`src/rtl/ushift_register.sv`:
```
// Universal shift register: parallel load, sync clear, left/right serial shift.
// Define USHIFT_FRAME_EN to build the frame counter, o_count and o_frame_done.
module ushift_register #(
  parameter int BITS  = 32,
  parameter int CNT_W = $clog2(BITS + 1)
) (
  input  logic             clk,
  input  logic             reset,
  input  logic             i_sclr,
  input  logic             i_load,
  input  logic [BITS-1:0]  i_pdat,
  input  logic             i_en,
  input  logic             i_dir,
  input  logic             i_dat,
  output logic [BITS-1:0]  o_data,
  output logic             o_sout,
  output logic             o_frame_done,
  output logic [CNT_W-1:0] o_count
);

  logic [BITS-1:0] shift_q;
  logic [BITS-1:0] shift_d;

  always_comb begin
    shift_d = shift_q;
    if (i_sclr)
      shift_d = '0;
    else if (i_load)
      shift_d = i_pdat;
    else if (i_en)
      shift_d = i_dir ? {i_dat, shift_q[BITS-1:1]} : {shift_q[BITS-2:0], i_dat};
  end

  always_ff @(posedge clk or posedge reset) begin
    if (reset)
      shift_q <= '0;
    else
      shift_q <= shift_d;
  end

  assign o_data = shift_q;
  assign o_sout = i_dir ? shift_q[0] : shift_q[BITS-1];

`ifdef USHIFT_FRAME_EN
  localparam logic [CNT_W-1:0] LAST = CNT_W'(BITS - 1);

  logic [CNT_W-1:0] count_q;
  logic             done_q;

  // The shift that would take the count to BITS wraps it to zero and fires the pulse.
  always_ff @(posedge clk or posedge reset) begin
    if (reset) begin
      count_q <= '0;
      done_q  <= 1'b0;
    end else if (i_sclr || i_load) begin
      count_q <= '0;
      done_q  <= 1'b0;
    end else if (i_en) begin
      if (count_q == LAST) begin
        count_q <= '0;
        done_q  <= 1'b1;
      end else begin
        count_q <= count_q + 1'b1;
        done_q  <= 1'b0;
      end
    end else begin
      done_q <= 1'b0;
    end
  end

  assign o_count      = count_q;
  assign o_frame_done = done_q;
`else
  assign o_count      = '0;
  assign o_frame_done = 1'b0;
`endif

endmodule

```
`config.mk`:
```
export PLATFORM = ihp-sg13g2
export DESIGN_NAME = ushift_register
export DESIGN_NICKNAME = d
export VERILOG_FILES = /design/src/rtl/ushift_register.sv
export SDC_FILE = /design/constraint.sdc
export NUM_CORES = 1
export LEC_CHECK = 0
export BUFFER_PORTS_ARGS = -buffer_cell sg13g2_buf_2
export CAP_MARGIN = 20
export CORE_MARGIN = 25
export CORE_UTILIZATION = 35
export CTS_CLUSTER_SIZE = 8
export DETAILED_ROUTE_END_ITERATION = 8
export SYNTH_ARGS = -nofsm -noshare
export SYNTH_HDL_FRONTEND = slang
export SYNTH_SLANG_ARGS = --single-unit
```
`constraint.sdc`:
```
create_clock -name clk -period 0.9 [get_ports clk]
set_input_delay 0.09 -clock clk [delete_from_list [all_inputs] [get_ports clk]]
set_output_delay 0.09 -clock clk [all_outputs]
set_load 0.02 [all_outputs]
```
**After elaboration in Yosys (flattened, before gate mapping)**

Index checks and enable logic that the tools add are counted.

- Flip-flop bits (word level): 32
- Input port bits: 39
- Output and inout bits: 40
- Logic and storage cells: 7

- Muxes and demuxes: 5
- Reductions and logical operators: 1

Operator list:

| operator | count |
|---|---|
| 32-bit 2-to-1 mux | 4 |
| 3-bit nonzero test | 1 |
| 1-bit 2-to-1 mux | 1 |

**Depth between registers and ports, before layout**

Gate-level depths: netlist (run 1).

- Word-level depth: 4
- Depth in mapped cells: 5

**Worst setup path before layout (run 1)**

Ideal clock, no wire load.

- Path kind: input to register
- From: input i_load
- To: register shift_q[26], in the netlist o_data[26]
- Setup time: 0.128 ns
- Arrival: 0.574 ns
- Required time: 0.772 ns
- Setup slack: 0.198 ns
- Stages: 5
- Cells stage by stage: buf_4 nor2_2 buf_1 a22oi_1 o21ai_1

- Cells in the longest elaborated chain, start to end: 2
- Elaborated cells on any way between the ends: 3
- Classes of those cells: 2 x mux; 1 x reduce/logical

RTL lines:

| element | RTL line | source |
|---|---|---|
| from (decl) | 10 | `input logic i_load,` |
| 32-bit 2-to-1 mux | 28 | `else if (i_load)` |
| 32-bit 2-to-1 mux | 26 | `if (i_sclr)` |
| to (signal assigned) | 38 | `shift_q <= shift_d;` |
| to (decl) | 21 | `logic [BITS-1:0] shift_q;` |

Parallel ways exist; a longest one is shown, timed or not.
A chain may end at the register's enable or synchronous reset.

**Worst setup path in the final report (run 1)**

- From: register shift_q[0], in the netlist o_data[0]
- To: output o_sout

- Cells in the longest elaborated chain, start to end: 1

RTL lines:

| element | RTL line | source |
|---|---|---|
| 1-bit 2-to-1 mux | 42 | `assign o_sout = i_dir ? shift_q[0] : shift_q[BITS-1];` |
| to (decl) | 16 | `output logic o_sout,` |

No other way between the ends.

==> results of run 1 <==
[cell families (layout without fill, tap and decap cells)]
logic type,after synthesis,count (layout),share of synthesized area [%]
compound gates,96,96,27.4
buf+inv,27,115,7.02
flops,32,32,46.3
mux,1,1,0.536
other cells,1,7,0.214
simple gates,68,68,18.5
[routing by layer]
metal	GRT usage (%)	up-vias	part of all wire, %
Metal1	-	998	-
Metal2	14.0	783	55
Metal3	9.12	17	45
Metal4	0	0	0.38
Metal5	0	-	0
[where the power goes]
group	internal, mW	total, mW	switching (mW)
Sequential	2.04	2.10	0.0632
Clock	0.365	0.691	0.327
Combinational	0.251	0.535	0.284
[path summary, 6_finish.rpt]
check	depth (start not counted)	endpoint	start	slack (ns)
min in group asynchronous	2	o_data[25]	reset	0.19
hold reg to reg	2	o_data[7]	o_data[6]	0.37
setup / recovery	2	o_sout	o_data[0]	0.17
setup reg to reg	3	o_data[8]	o_data[8]	0.29
hold / removal	3	o_data[21]	i_pdat[21]	0.07
max in group asynchronous	3	o_data[5]	reset	0.50
[worst max-delay path, stage by stage, from the launching register on]
cell and delay (ns):
sg13g2_dfrbpq_1 0.20, sg13g2_mux2_1 0.12, sg13g2_buf_2 0.10
[final cells by class]
cell class | instances | area (µm²)
Clock buffer | 9 | 131
Fill cell | 581 | 4930
Inverter | 1 | 5.44
Multi-Input combinational cell | 165 | 1570
Sequential cell | 32 | 1570
Tie cell | 7 | 50.8
Timing Repair Buffer | 105 | 949
[placed cells by master (no fill, tap or decap), drive strengths merged]
master and n:
nand2 1, buf 114, dfrbpq 32, inv 1, nand2b 32, a22oi 32
mux2 1, o21ai 64, tielo 7, nor2b 33, nor2 2
==> impl.org, run 1 <==
** Route
- After detailed routing, the Metal4 layer carries roughly 34 µm of wire.
- Per-cell routed wire length :: ~28 µm
- Dividing the detail-routed via count by the number of cells gives between 5 and 6.
- Number of routed nets with antenna violations :: 0
- Wire length on Metal2 :: 4930 µm
- The final route contains around 1800 vias.
- DRC violation count after routing :: 0
- Metal3 routed wirelength :: ~4000 µm
- DRC violation total after the first TritonRoute iteration :: 168
- DR pass1 iterations :: 4
- Wire length after detailed routing :: between 8000 and 9000 µm

** Cells and area
- The repair_antennas step left the layout with diodes totalling 0.
- At the end of the flow, the number of nets in the layout was 360.
- At the end of the flow the core is filled with cells to 46.4%.
- The finished cells cover 4280 µm².
- Filler-free cell count of the finished design :: 319
- Synth-to-Final Area Change :: 26.3%
- Number of flip-flops under the largest register name :: 32
- Share of cells above drive strength 1 :: between 30 and 40%

** Place
- DP Area :: a little over 4000 µm²
- Including well taps, the total number of placed cells is 310.
- Worst slack at placement :: about 0.057 ns
- Half-perimeter wire length of the detailed placement result :: ~7000 µm
- At the end of routability-driven placement, the weighted congestion stood at roughly 0.55.
- In this run the tool buffered the top-level ports with 71 buffer cells.

** Clock network
- Buffer type at the clock tree root :: sg13g2_buf_4
- Clock network latency to the later pin of the worst-skew pair :: around 0.22 ns
- In this run, CTS created clock tree buffers numbering 9.
- Counting every sink on the clock net gives 32.
- Setup Buffers After CTS :: 0
- Buffers inserted to repair hold after CTS numbered 0.
- The clock passes through at most 2 buffers.
- The H-tree was split into 3 levels.
- After clock tree synthesis, the clock-pin slew on the worst setup and hold paths is about 0.04 ns.
- TritonCTS built the clock tree.
- Post_cts resized :: 0

** STA
- Final number of hold-violating endpoints :: 0
- Derived from the worst setup path, the maximum achievable clock frequency is 1360 MHz.
- Headroom to the max-slew limit :: ~93%
- For the pin with the worst max-slew slack, the measured transition is roughly 0.18 ns.
- Post-layout worst setup margin :: about 0.17 ns
- Setup total negative slack on the finished layout was measured at 0 ns.
- Final worst hold slack :: roughly 0.069 ns
- Slew Limit Fails :: 0
- Min cycle time layout :: 0.735 ns
- Number of failing setup endpoints in the final timing report :: 0
- Setup repair after global routing left no endpoint under its margin.
- The max-fanout violation count is 0.
- Final clock period utilization by the worst path :: between 80 and 90%
- Fin Clk Skew :: approximately 0.0026 ns

** Global routing
- Global routing used ~5.6% of the available tracks across all layers.
- The number of antenna violations at the first check in global routing is 0.
- Total congestion overflow :: 0
- First-pass GRT wire length :: 13400 µm
- The via count of the first global-routing pass was between 1500 and 2000.
- Maximum number of pins on one net before global-route repair :: 9

** Worst setup path
- For the worst setup path, the data required time is roughly 0.81 ns.
- STA classifies the critical path startpoint as a flip-flop.
- Worst Path Class, Setup :: flip-flop to primary output
- Data on the critical path arrives at its endpoint at about 0.64 ns.
- The worst setup path is captured at a primary output.
- CP max FO :: 4

** Synth
- Leading post-synthesis cells by instance count :: sg13g2_o21ai_1 (64), sg13g2_a22oi_1 (32), sg13g2_dfrbpq_1 (32), sg13g2_nand2b_1 (32), sg13g2_nor2b_1 (32)
- For this run, the register share of the synthesized area comes to between 40% and 50%.
- Total of flip-flops plus latches after synthesis :: 32
- Distinct cell type count of the synthesized netlist :: 14
- Post-synthesis instance total :: around 230
- For this run, the number of Yosys warnings is 1.
- The synthesized design devotes to its leading area cell type a little under half of total area.
- Synth Flop Type :: sg13g2_dfrbpq_1
- The mapped netlist covers roughly 3400 µm².
- Of all cell types, the one taking the most synthesized area is sg13g2_dfrbpq_1.
- Largest cells by area after synthesis :: sg13g2_dfrbpq_1 (46%), sg13g2_o21ai_1 (17%), sg13g2_a22oi_1 (10%), sg13g2_nand2b_1 (8.6%), sg13g2_nor2b_1 (8.6%)
- Most frequently used cell type in the post-synthesis netlist :: sg13g2_o21ai_1
- In this run the mean area of a mapped cell was approximately 15 µm².

** Min path
- HP Class :: primary input to flip-flop

** Floorplanning
- Measured along the x axis, the die boundary spans 148 µm.
- Overall die height :: between 100 and 150 µm
- In this run the core area contains 25 standard-cell rows.
- Tap cell count :: 0
- Core Footprint :: a little over 9000 µm²
- For this design the top-level I/O count stands at 79.
- Initial core utilization :: between 30% and 40%
- The die covers around 22000 µm².

** Flow run
- The tool flagged a number of max-cap violations equal to 0.

** Run status
- The run finished with clean final reports.

** Pwr
- Summing internal, switching and leakage power gives between 3 and 4 mW.
- Leakage :: 327 nW
- Dividing total power by cell area gives a power density of ~800 nW/µm².
- Across the VDD grid, the largest voltage drop is approximately 6.1 mV.
(Power assumes the default switching activity.)
==> run 2, diff against run 1 <==
Clock period 0.9 ns to 0.8 ns, I/O delays scaled along.
==> impl.org, run 2 (synthesis gave the netlist of run 1 again) <==
** Run status
- Outcome :: complete, no violations (unchanged)

** Place
- Port Buffer Count :: 71 (unchanged)
- Weighted congestion at the end of routability-driven global placement :: 0.536 (was 0.549)
- The total placed cells including tap cells is 313 (was 310).
- Half-perimeter wire length of the detailed placement result :: 7360 µm (was 7210 µm)

** Cells and area
- Filler-free cell count of the finished design :: 322 (was 319)
- Number of diodes :: 0 (unchanged)
- Commonest cells after routing, fill and taps aside :: sg13g2_buf_2 (83), sg13g2_o21ai_1 (64) (was sg13g2_buf_2 (81), sg13g2_o21ai_1 (64))
- The share of post-route cells with drive strength above 1 came to 32.9% (was 30.4%).
- Number of flip-flops under the largest register name :: 32 (unchanged)
- Net total in the final layout :: 363 (was 360)
- Most common cell after layout, fill and taps aside :: sg13g2_buf_2 (unchanged)
- Synth-to-Final Area Change :: 29.5% (was 26.3%)

** Clock network
- Clock tree from TritonCTS :: done (unchanged)
- The number of gates resized after cts came to 0 (unchanged).
- The number of sinks handled by clock tree synthesis is 32 (unchanged).
- Maximum number of buffers from clock root to sink :: 2 (unchanged)
- The count of hold buffers inserted by post-cts repair was 0 (unchanged).
- Clock network latency to the later pin of the worst-skew pair :: 0.22 ns (about the same)
- The cell chosen for the clock root is sg13g2_buf_4 (unchanged).
- Clock transition at path regs :: 0.04 ns (about the same)
- Cts bufs inserted :: 9 (unchanged)
- Setup Buffers After CTS :: 0 (unchanged)
- Maximum level of the CTS H-tree :: 3 (unchanged)

** STA
- Fin Setup TNS :: 0 ns (unchanged)
- Slew Limit Fails :: 0 (unchanged)
- In the finished design, the share of the clock period the worst path needs comes to a little over 90%.
- Fmax :: roughly 1400 MHz
- Slew @ Worst Pin :: 0.217 ns (was 0.182 ns)
- Subtracting the final worst setup slack from the clock period gives 0.728 ns.
- Final worst hold slack :: 0.0695 ns (was 0.0687 ns)
- Number of failing setup endpoints in the final timing report :: 0 (unchanged)
- The worst slew slack as a fraction of its limit was 91.3% (was 92.7%).
- Final number of hold-violating endpoints :: 0 (unchanged)
- The largest clock skew in the final design is 0.00356 ns (was 0.00260 ns).
- Number of max-fanout violations in the final report :: 0 (unchanged)
- RSZ-0062 raised after global routing :: no (unchanged)

** Route
- Wire length after detailed routing :: 9030 µm (was 8950 µm)
- DRC violation count after routing :: 0 (unchanged)
- DRC violation total after the first TritonRoute iteration :: 128 (was 168)
- The number of nets with antenna violations after routing came to 0 (unchanged).
- Wire length on Metal2 :: 4790 µm (was 4930 µm)
- Per-cell routed wire length :: 28.0 µm (was 28.1 µm)
- Metal3 routed wirelength :: 4050 µm (was 3990 µm)
- The detailed-router iteration count before antenna repair came to 4 (unchanged).
- The total vias in the final route was 1893 (was 1798).
- The amount of wire on Metal4 after detailed routing is 188 µm (was 34 µm).
- Vias/cell :: 5.88 (was 5.64)

** Floorplanning
- Full die area :: 22000 µm² (unchanged)
- Cell Rows :: 25 (unchanged)
- Die Span X :: 148 µm (unchanged)
- The core box area came to 9210 µm² (unchanged).
- The number of well taps came to 0 (unchanged).
- Count of boundary I/O pins :: 79 (unchanged)
- Overall die height :: 148 µm (unchanged)
- Initial core utilization :: 36.8% (unchanged)

** Worst setup path
- Worst Path Class, Setup :: flip-flop to primary output (unchanged)
- The data required time of the critical path came to 0.72 ns (was 0.81 ns).
- The biggest fanout along the worst timing path is 4 (unchanged).
- The data arrival time of the critical path was 0.65 ns (was 0.64 ns).
- Nature of the critical path startpoint :: flip-flop (unchanged)
- Worst reg-to-reg path cell count :: 3 (unchanged)
- The critical path capture point type is a primary output (unchanged).

** Global routing
- Number of global-route vias before repair :: 1953 (was 1919)
- The overall fraction of global-route tracks in use came to 5.62% (was 5.64%).
- The remaining global-route overflow came to 0 (unchanged).
- First-pass GRT wire length :: 13600 µm (was 13400 µm)
- Maximum number of pins on one net before global-route repair :: 9 (unchanged)
- Antenna violations before repair :: 0 (unchanged)

** Pwr
- The leakage power was 323 nW (was 327 nW).
- The maximum vdd ir drop came to 9.07 mV (was 6.14 mV).
- Power density over the cells :: 857 nW/µm² (was 778 nW/µm²)

** Min path
- The number of instances on the worst hold path was 3 (unchanged).
- HP Class :: primary input to flip-flop (unchanged)

** Flow run
- The count of max-cap constraint violations was 0 (unchanged).
-- run 2: area by class of cell --
cell class,count,area [µm²]
inverters,1,7.26
tie cells,7,50.8
clock buffers,9,131
multi-input cells,165,1570
repair buffers,108,1050
fillers,579,4820
flip-flops and latches,32,1570
-- run 2: path summary, 6_finish.rpt --
| path | from | endpoint | slack, ns |
|---|---|---|---|
| setup reg to reg | o_data[11] | o_data[10] | 0.20 |
| hold reg to reg | o_data[3] | o_data[4] | 0.38 |
| max in group asynchronous | reset | o_data[3] | 0.40 |
| setup / recovery | o_data[0] | o_sout | 0.07 |
| min in group asynchronous | reset | o_data[26] | 0.12 |
| hold / removal | i_pdat[8] | o_data[8] | 0.07 |
-- run 2: per-stage QoR --
step / util, % / area [µm²] / power, mW / worst slack (ns)
2_1_floorplan: - / 3430 / 2.74 / 0.108
3_3_place_gp: 46.2 / 4250 / 3.01 / 0.0495
3_5_place_dp: 46.2 / 4250 / 3.02 / 0.0296
4_1_cts: 47.6 / 4380 / 3.79 / 0.0585
5_1_grt: 47.6 / 4380 / 3.94 / 0.0119
6_report: 47.6 / 4380 / 3.76 / 0.0725
-- run 2: metal layers --
metal,vias to the layer above,GRT usage [%],part of all wire (%)
Metal1,1000,-,-
Metal2,847,14.3,53
Metal3,46,8.78,45
Metal4,0,0.0631,2.1
Metal5,-,0,0
-- run 2: report_power, final --
group / total (mW) / internal (mW) / switching, mW
registers: 2.36 / 2.29 / 0.0690
clock network: 0.764 / 0.410 / 0.354
logic: 0.633 / 0.305 / 0.329
-- run 2: worst max-delay path, cell delays in order (launching register included) --
cell and delay, ns:
sg13g2_dfrbpq_1 0.21, sg13g2_mux2_1 0.12, sg13g2_buf_2 0.10
==> run 3, diff against run 2 <==
Settings changed: MAX_ROUTING_LAYER set to Metal4.
==> impl.org, run 3 (synthesis gave the netlist of run 1 again) <==
** STA
- Slew @ Worst Pin :: 0.225 ns (was 0.217 ns)
- Fin Setup TNS :: 0 ns (unchanged)
- Fin Clk Skew :: 0.00370 ns (was 0.00356 ns)
- Headroom to the max-slew limit :: 91.0% (was 91.3%)
- The final-report setup violation count was 0 (unchanged).
- Post-layout worst setup margin :: 0.0662 ns (was 0.0725 ns)
- The final number of hold-violating endpoints was 0 (unchanged).
- The max-fanout violation count is 0 (unchanged).
- Final worst hold slack :: 0.0716 ns (was 0.0695 ns)
- The final max-slew violation count came to 0 (unchanged).
- RSZ-0062 raised after global routing :: no (unchanged)
- Min cycle time layout :: 0.734 ns (was 0.728 ns)
- Fmax :: 1360 MHz (was 1370 MHz)
- Final clock period utilization by the worst path :: 91.7% (was 90.9%)

** Clock network
- Maximum level of the CTS H-tree :: 3 (unchanged)
- The count of hold buffers inserted by post-cts repair is 0 (unchanged).
- Clock tree from TritonCTS :: done (unchanged)
- Clock transition at path regs :: 0.04 ns (about the same)
- Setup Buffers After CTS :: 0 (unchanged)
- Maximum number of buffers from clock root to sink :: 2 (unchanged)
- Buffer type at the clock tree root :: sg13g2_buf_4 (unchanged)
- TritonCTS sink count :: 32 (unchanged)
- The number of buffers created by CTS is 9 (unchanged).
- Post_cts resized :: 0 (unchanged)
- The source-to-sink clock delay at the later pin of the worst-skew pair is 0.21 ns (was 0.22 ns).

** Floorplanning
- Initial core utilization :: 36.8% (unchanged)
- The die outline width was 148 µm (unchanged).
- The core box area came to 9210 µm² (unchanged).
- The floorplan die height is 148 µm (unchanged).
- The total die area is 22000 µm² (unchanged).
- The number of top-level pins was 79 (unchanged).
- Cell Rows :: 25 (unchanged)
- Tap cell count :: 0 (unchanged)

** Worst setup path
- Nature of the critical path startpoint :: flip-flop (unchanged)
- Critical Path AT :: 0.65 ns (about the same)
- The biggest fanout along the worst timing path was 4 (unchanged).
- Critical path capture point type :: primary output (unchanged)
- The data required time of the critical path is 0.72 ns (about the same).
- The startpoint-to-endpoint class of the critical path is flip-flop to primary output (unchanged).

** Cells and area
- The synthesis-to-layout area growth is 29.5% (unchanged).
- The total non-filler cell area in the finished layout is 4380 µm² (unchanged).
- The final-layout fill cell count is 579 (unchanged).
- The final cell count without fillers came to 322 (unchanged).
- Area used by multi-input combinational logic :: 1570 µm² (unchanged)
- The antenna diode count came to 0 (unchanged).
- Commonest cells after routing, fill and taps aside: sg13g2_buf_2 (83), sg13g2_o21ai_1 (64) (unchanged).
- Register cell area after layout :: 1570 µm² (unchanged)
- Net total in the final layout :: 363 (unchanged)
- The number of flip-flops under the largest register name was 32 (unchanged).
- The final core area utilization was 47.6% (unchanged).
- Most common cell after layout, fill and taps aside :: sg13g2_buf_2 (unchanged)
- The share of post-route cells with drive strength above 1 was 32.9% (unchanged).

** Route
- Via total after detailed routing :: 1928 (was 1893)
- DRC violation count after routing :: 0 (unchanged)
- The iteration-0 DRC count of the detailed router is 122 (was 128).
- The detailed-router iteration count before antenna repair is 4 (unchanged).
- The number of nets with antenna violations after routing was 0 (unchanged).
- The detailed-route wire length per cell is 27.9 µm (was 28.0 µm).
- The number of vias per cell after detailed routing was 5.99 (was 5.88).
- Wire length after detailed routing :: 8990 µm (was 9030 µm)

** Pwr
- The total power draw is 3.76 mW (about the same).
- The maximum vdd ir drop came to 9.08 mV (was 9.07 mV).
- Leakage :: 323 nW (unchanged)
- The power density over the cells was 857 nW/µm² (about the same).

** Place
- The count of port buffers added during placement was 71 (unchanged).
- Half-perimeter wire length of the detailed placement result :: 7360 µm (unchanged)
- DP Area :: 4250 µm² (unchanged)
- Weighted congestion at the end of routability-driven global placement :: 0.665 (was 0.536)
- The total placed cells including tap cells is 313 (unchanged).
- The pre-CTS setup slack was 0.0296 ns (unchanged).

** Global routing
- Maximum number of pins on one net before global-route repair :: 9 (unchanged)
- Number of global-route vias before repair :: 1969 (was 1953)
- Total congestion overflow :: 0 (unchanged)
- All-layer global routing usage :: 7.81% (was 5.62%)
- First-pass GRT wire length :: 13600 µm (about the same)
- Antenna violations before repair :: 0 (unchanged)

** Flow run
- Max Cap Violations :: 0 (unchanged)

** Min path
- The type of the tightest min-delay check is primary input to flip-flop (unchanged).

** Run status
- Outcome :: complete, no violations (unchanged)
## run 3: cell counts in the layout (fill, tap and decap cells not counted)
No cell type changed its count.
## run 3: final cells by class
cell class	count	share of cell area, %
Inverter	1	0.166
Clock buffer	9	2.98
Sequential cell	32	35.8
Timing Repair Buffer	108	24.0
Multi-Input combinational cell	165	35.9
Tie cell	7	1.16
## run 3: final timing paths
path	from	to	slack [ns]	cells after the start
min reg2reg	o_data[2]	o_data[3]	0.38	2
max in group asynchronous	reset	o_data[3]	0.39	3
min in group asynchronous	reset	o_data[26]	0.12	2
min	i_pdat[14]	o_data[14]	0.07	3
max reg2reg	o_data[31]	o_data[30]	0.20	3
max	o_data[31]	o_sout	0.07	2
## run 3: per-layer routing
| metal | track usage [%] | wire length, µm |
|---|---|---|
| Metal5 | - | 0 |
| Metal4 | 0.0631 | 268 |
| Metal3 | 8.79 | 4060 |
| Metal2 | 14.3 | 4670 |
## run 3: critical path, stage by stage (launching register included)
cell and delay (ns):
sg13g2_dfrbpq_1 0.22, sg13g2_mux2_1 0.12, sg13g2_buf_2 0.10
## run 3: power breakdown
group	internal [mW]	switching, mW
Clock	0.410	0.353
Sequential	2.29	0.0685
Combinational	0.305	0.329
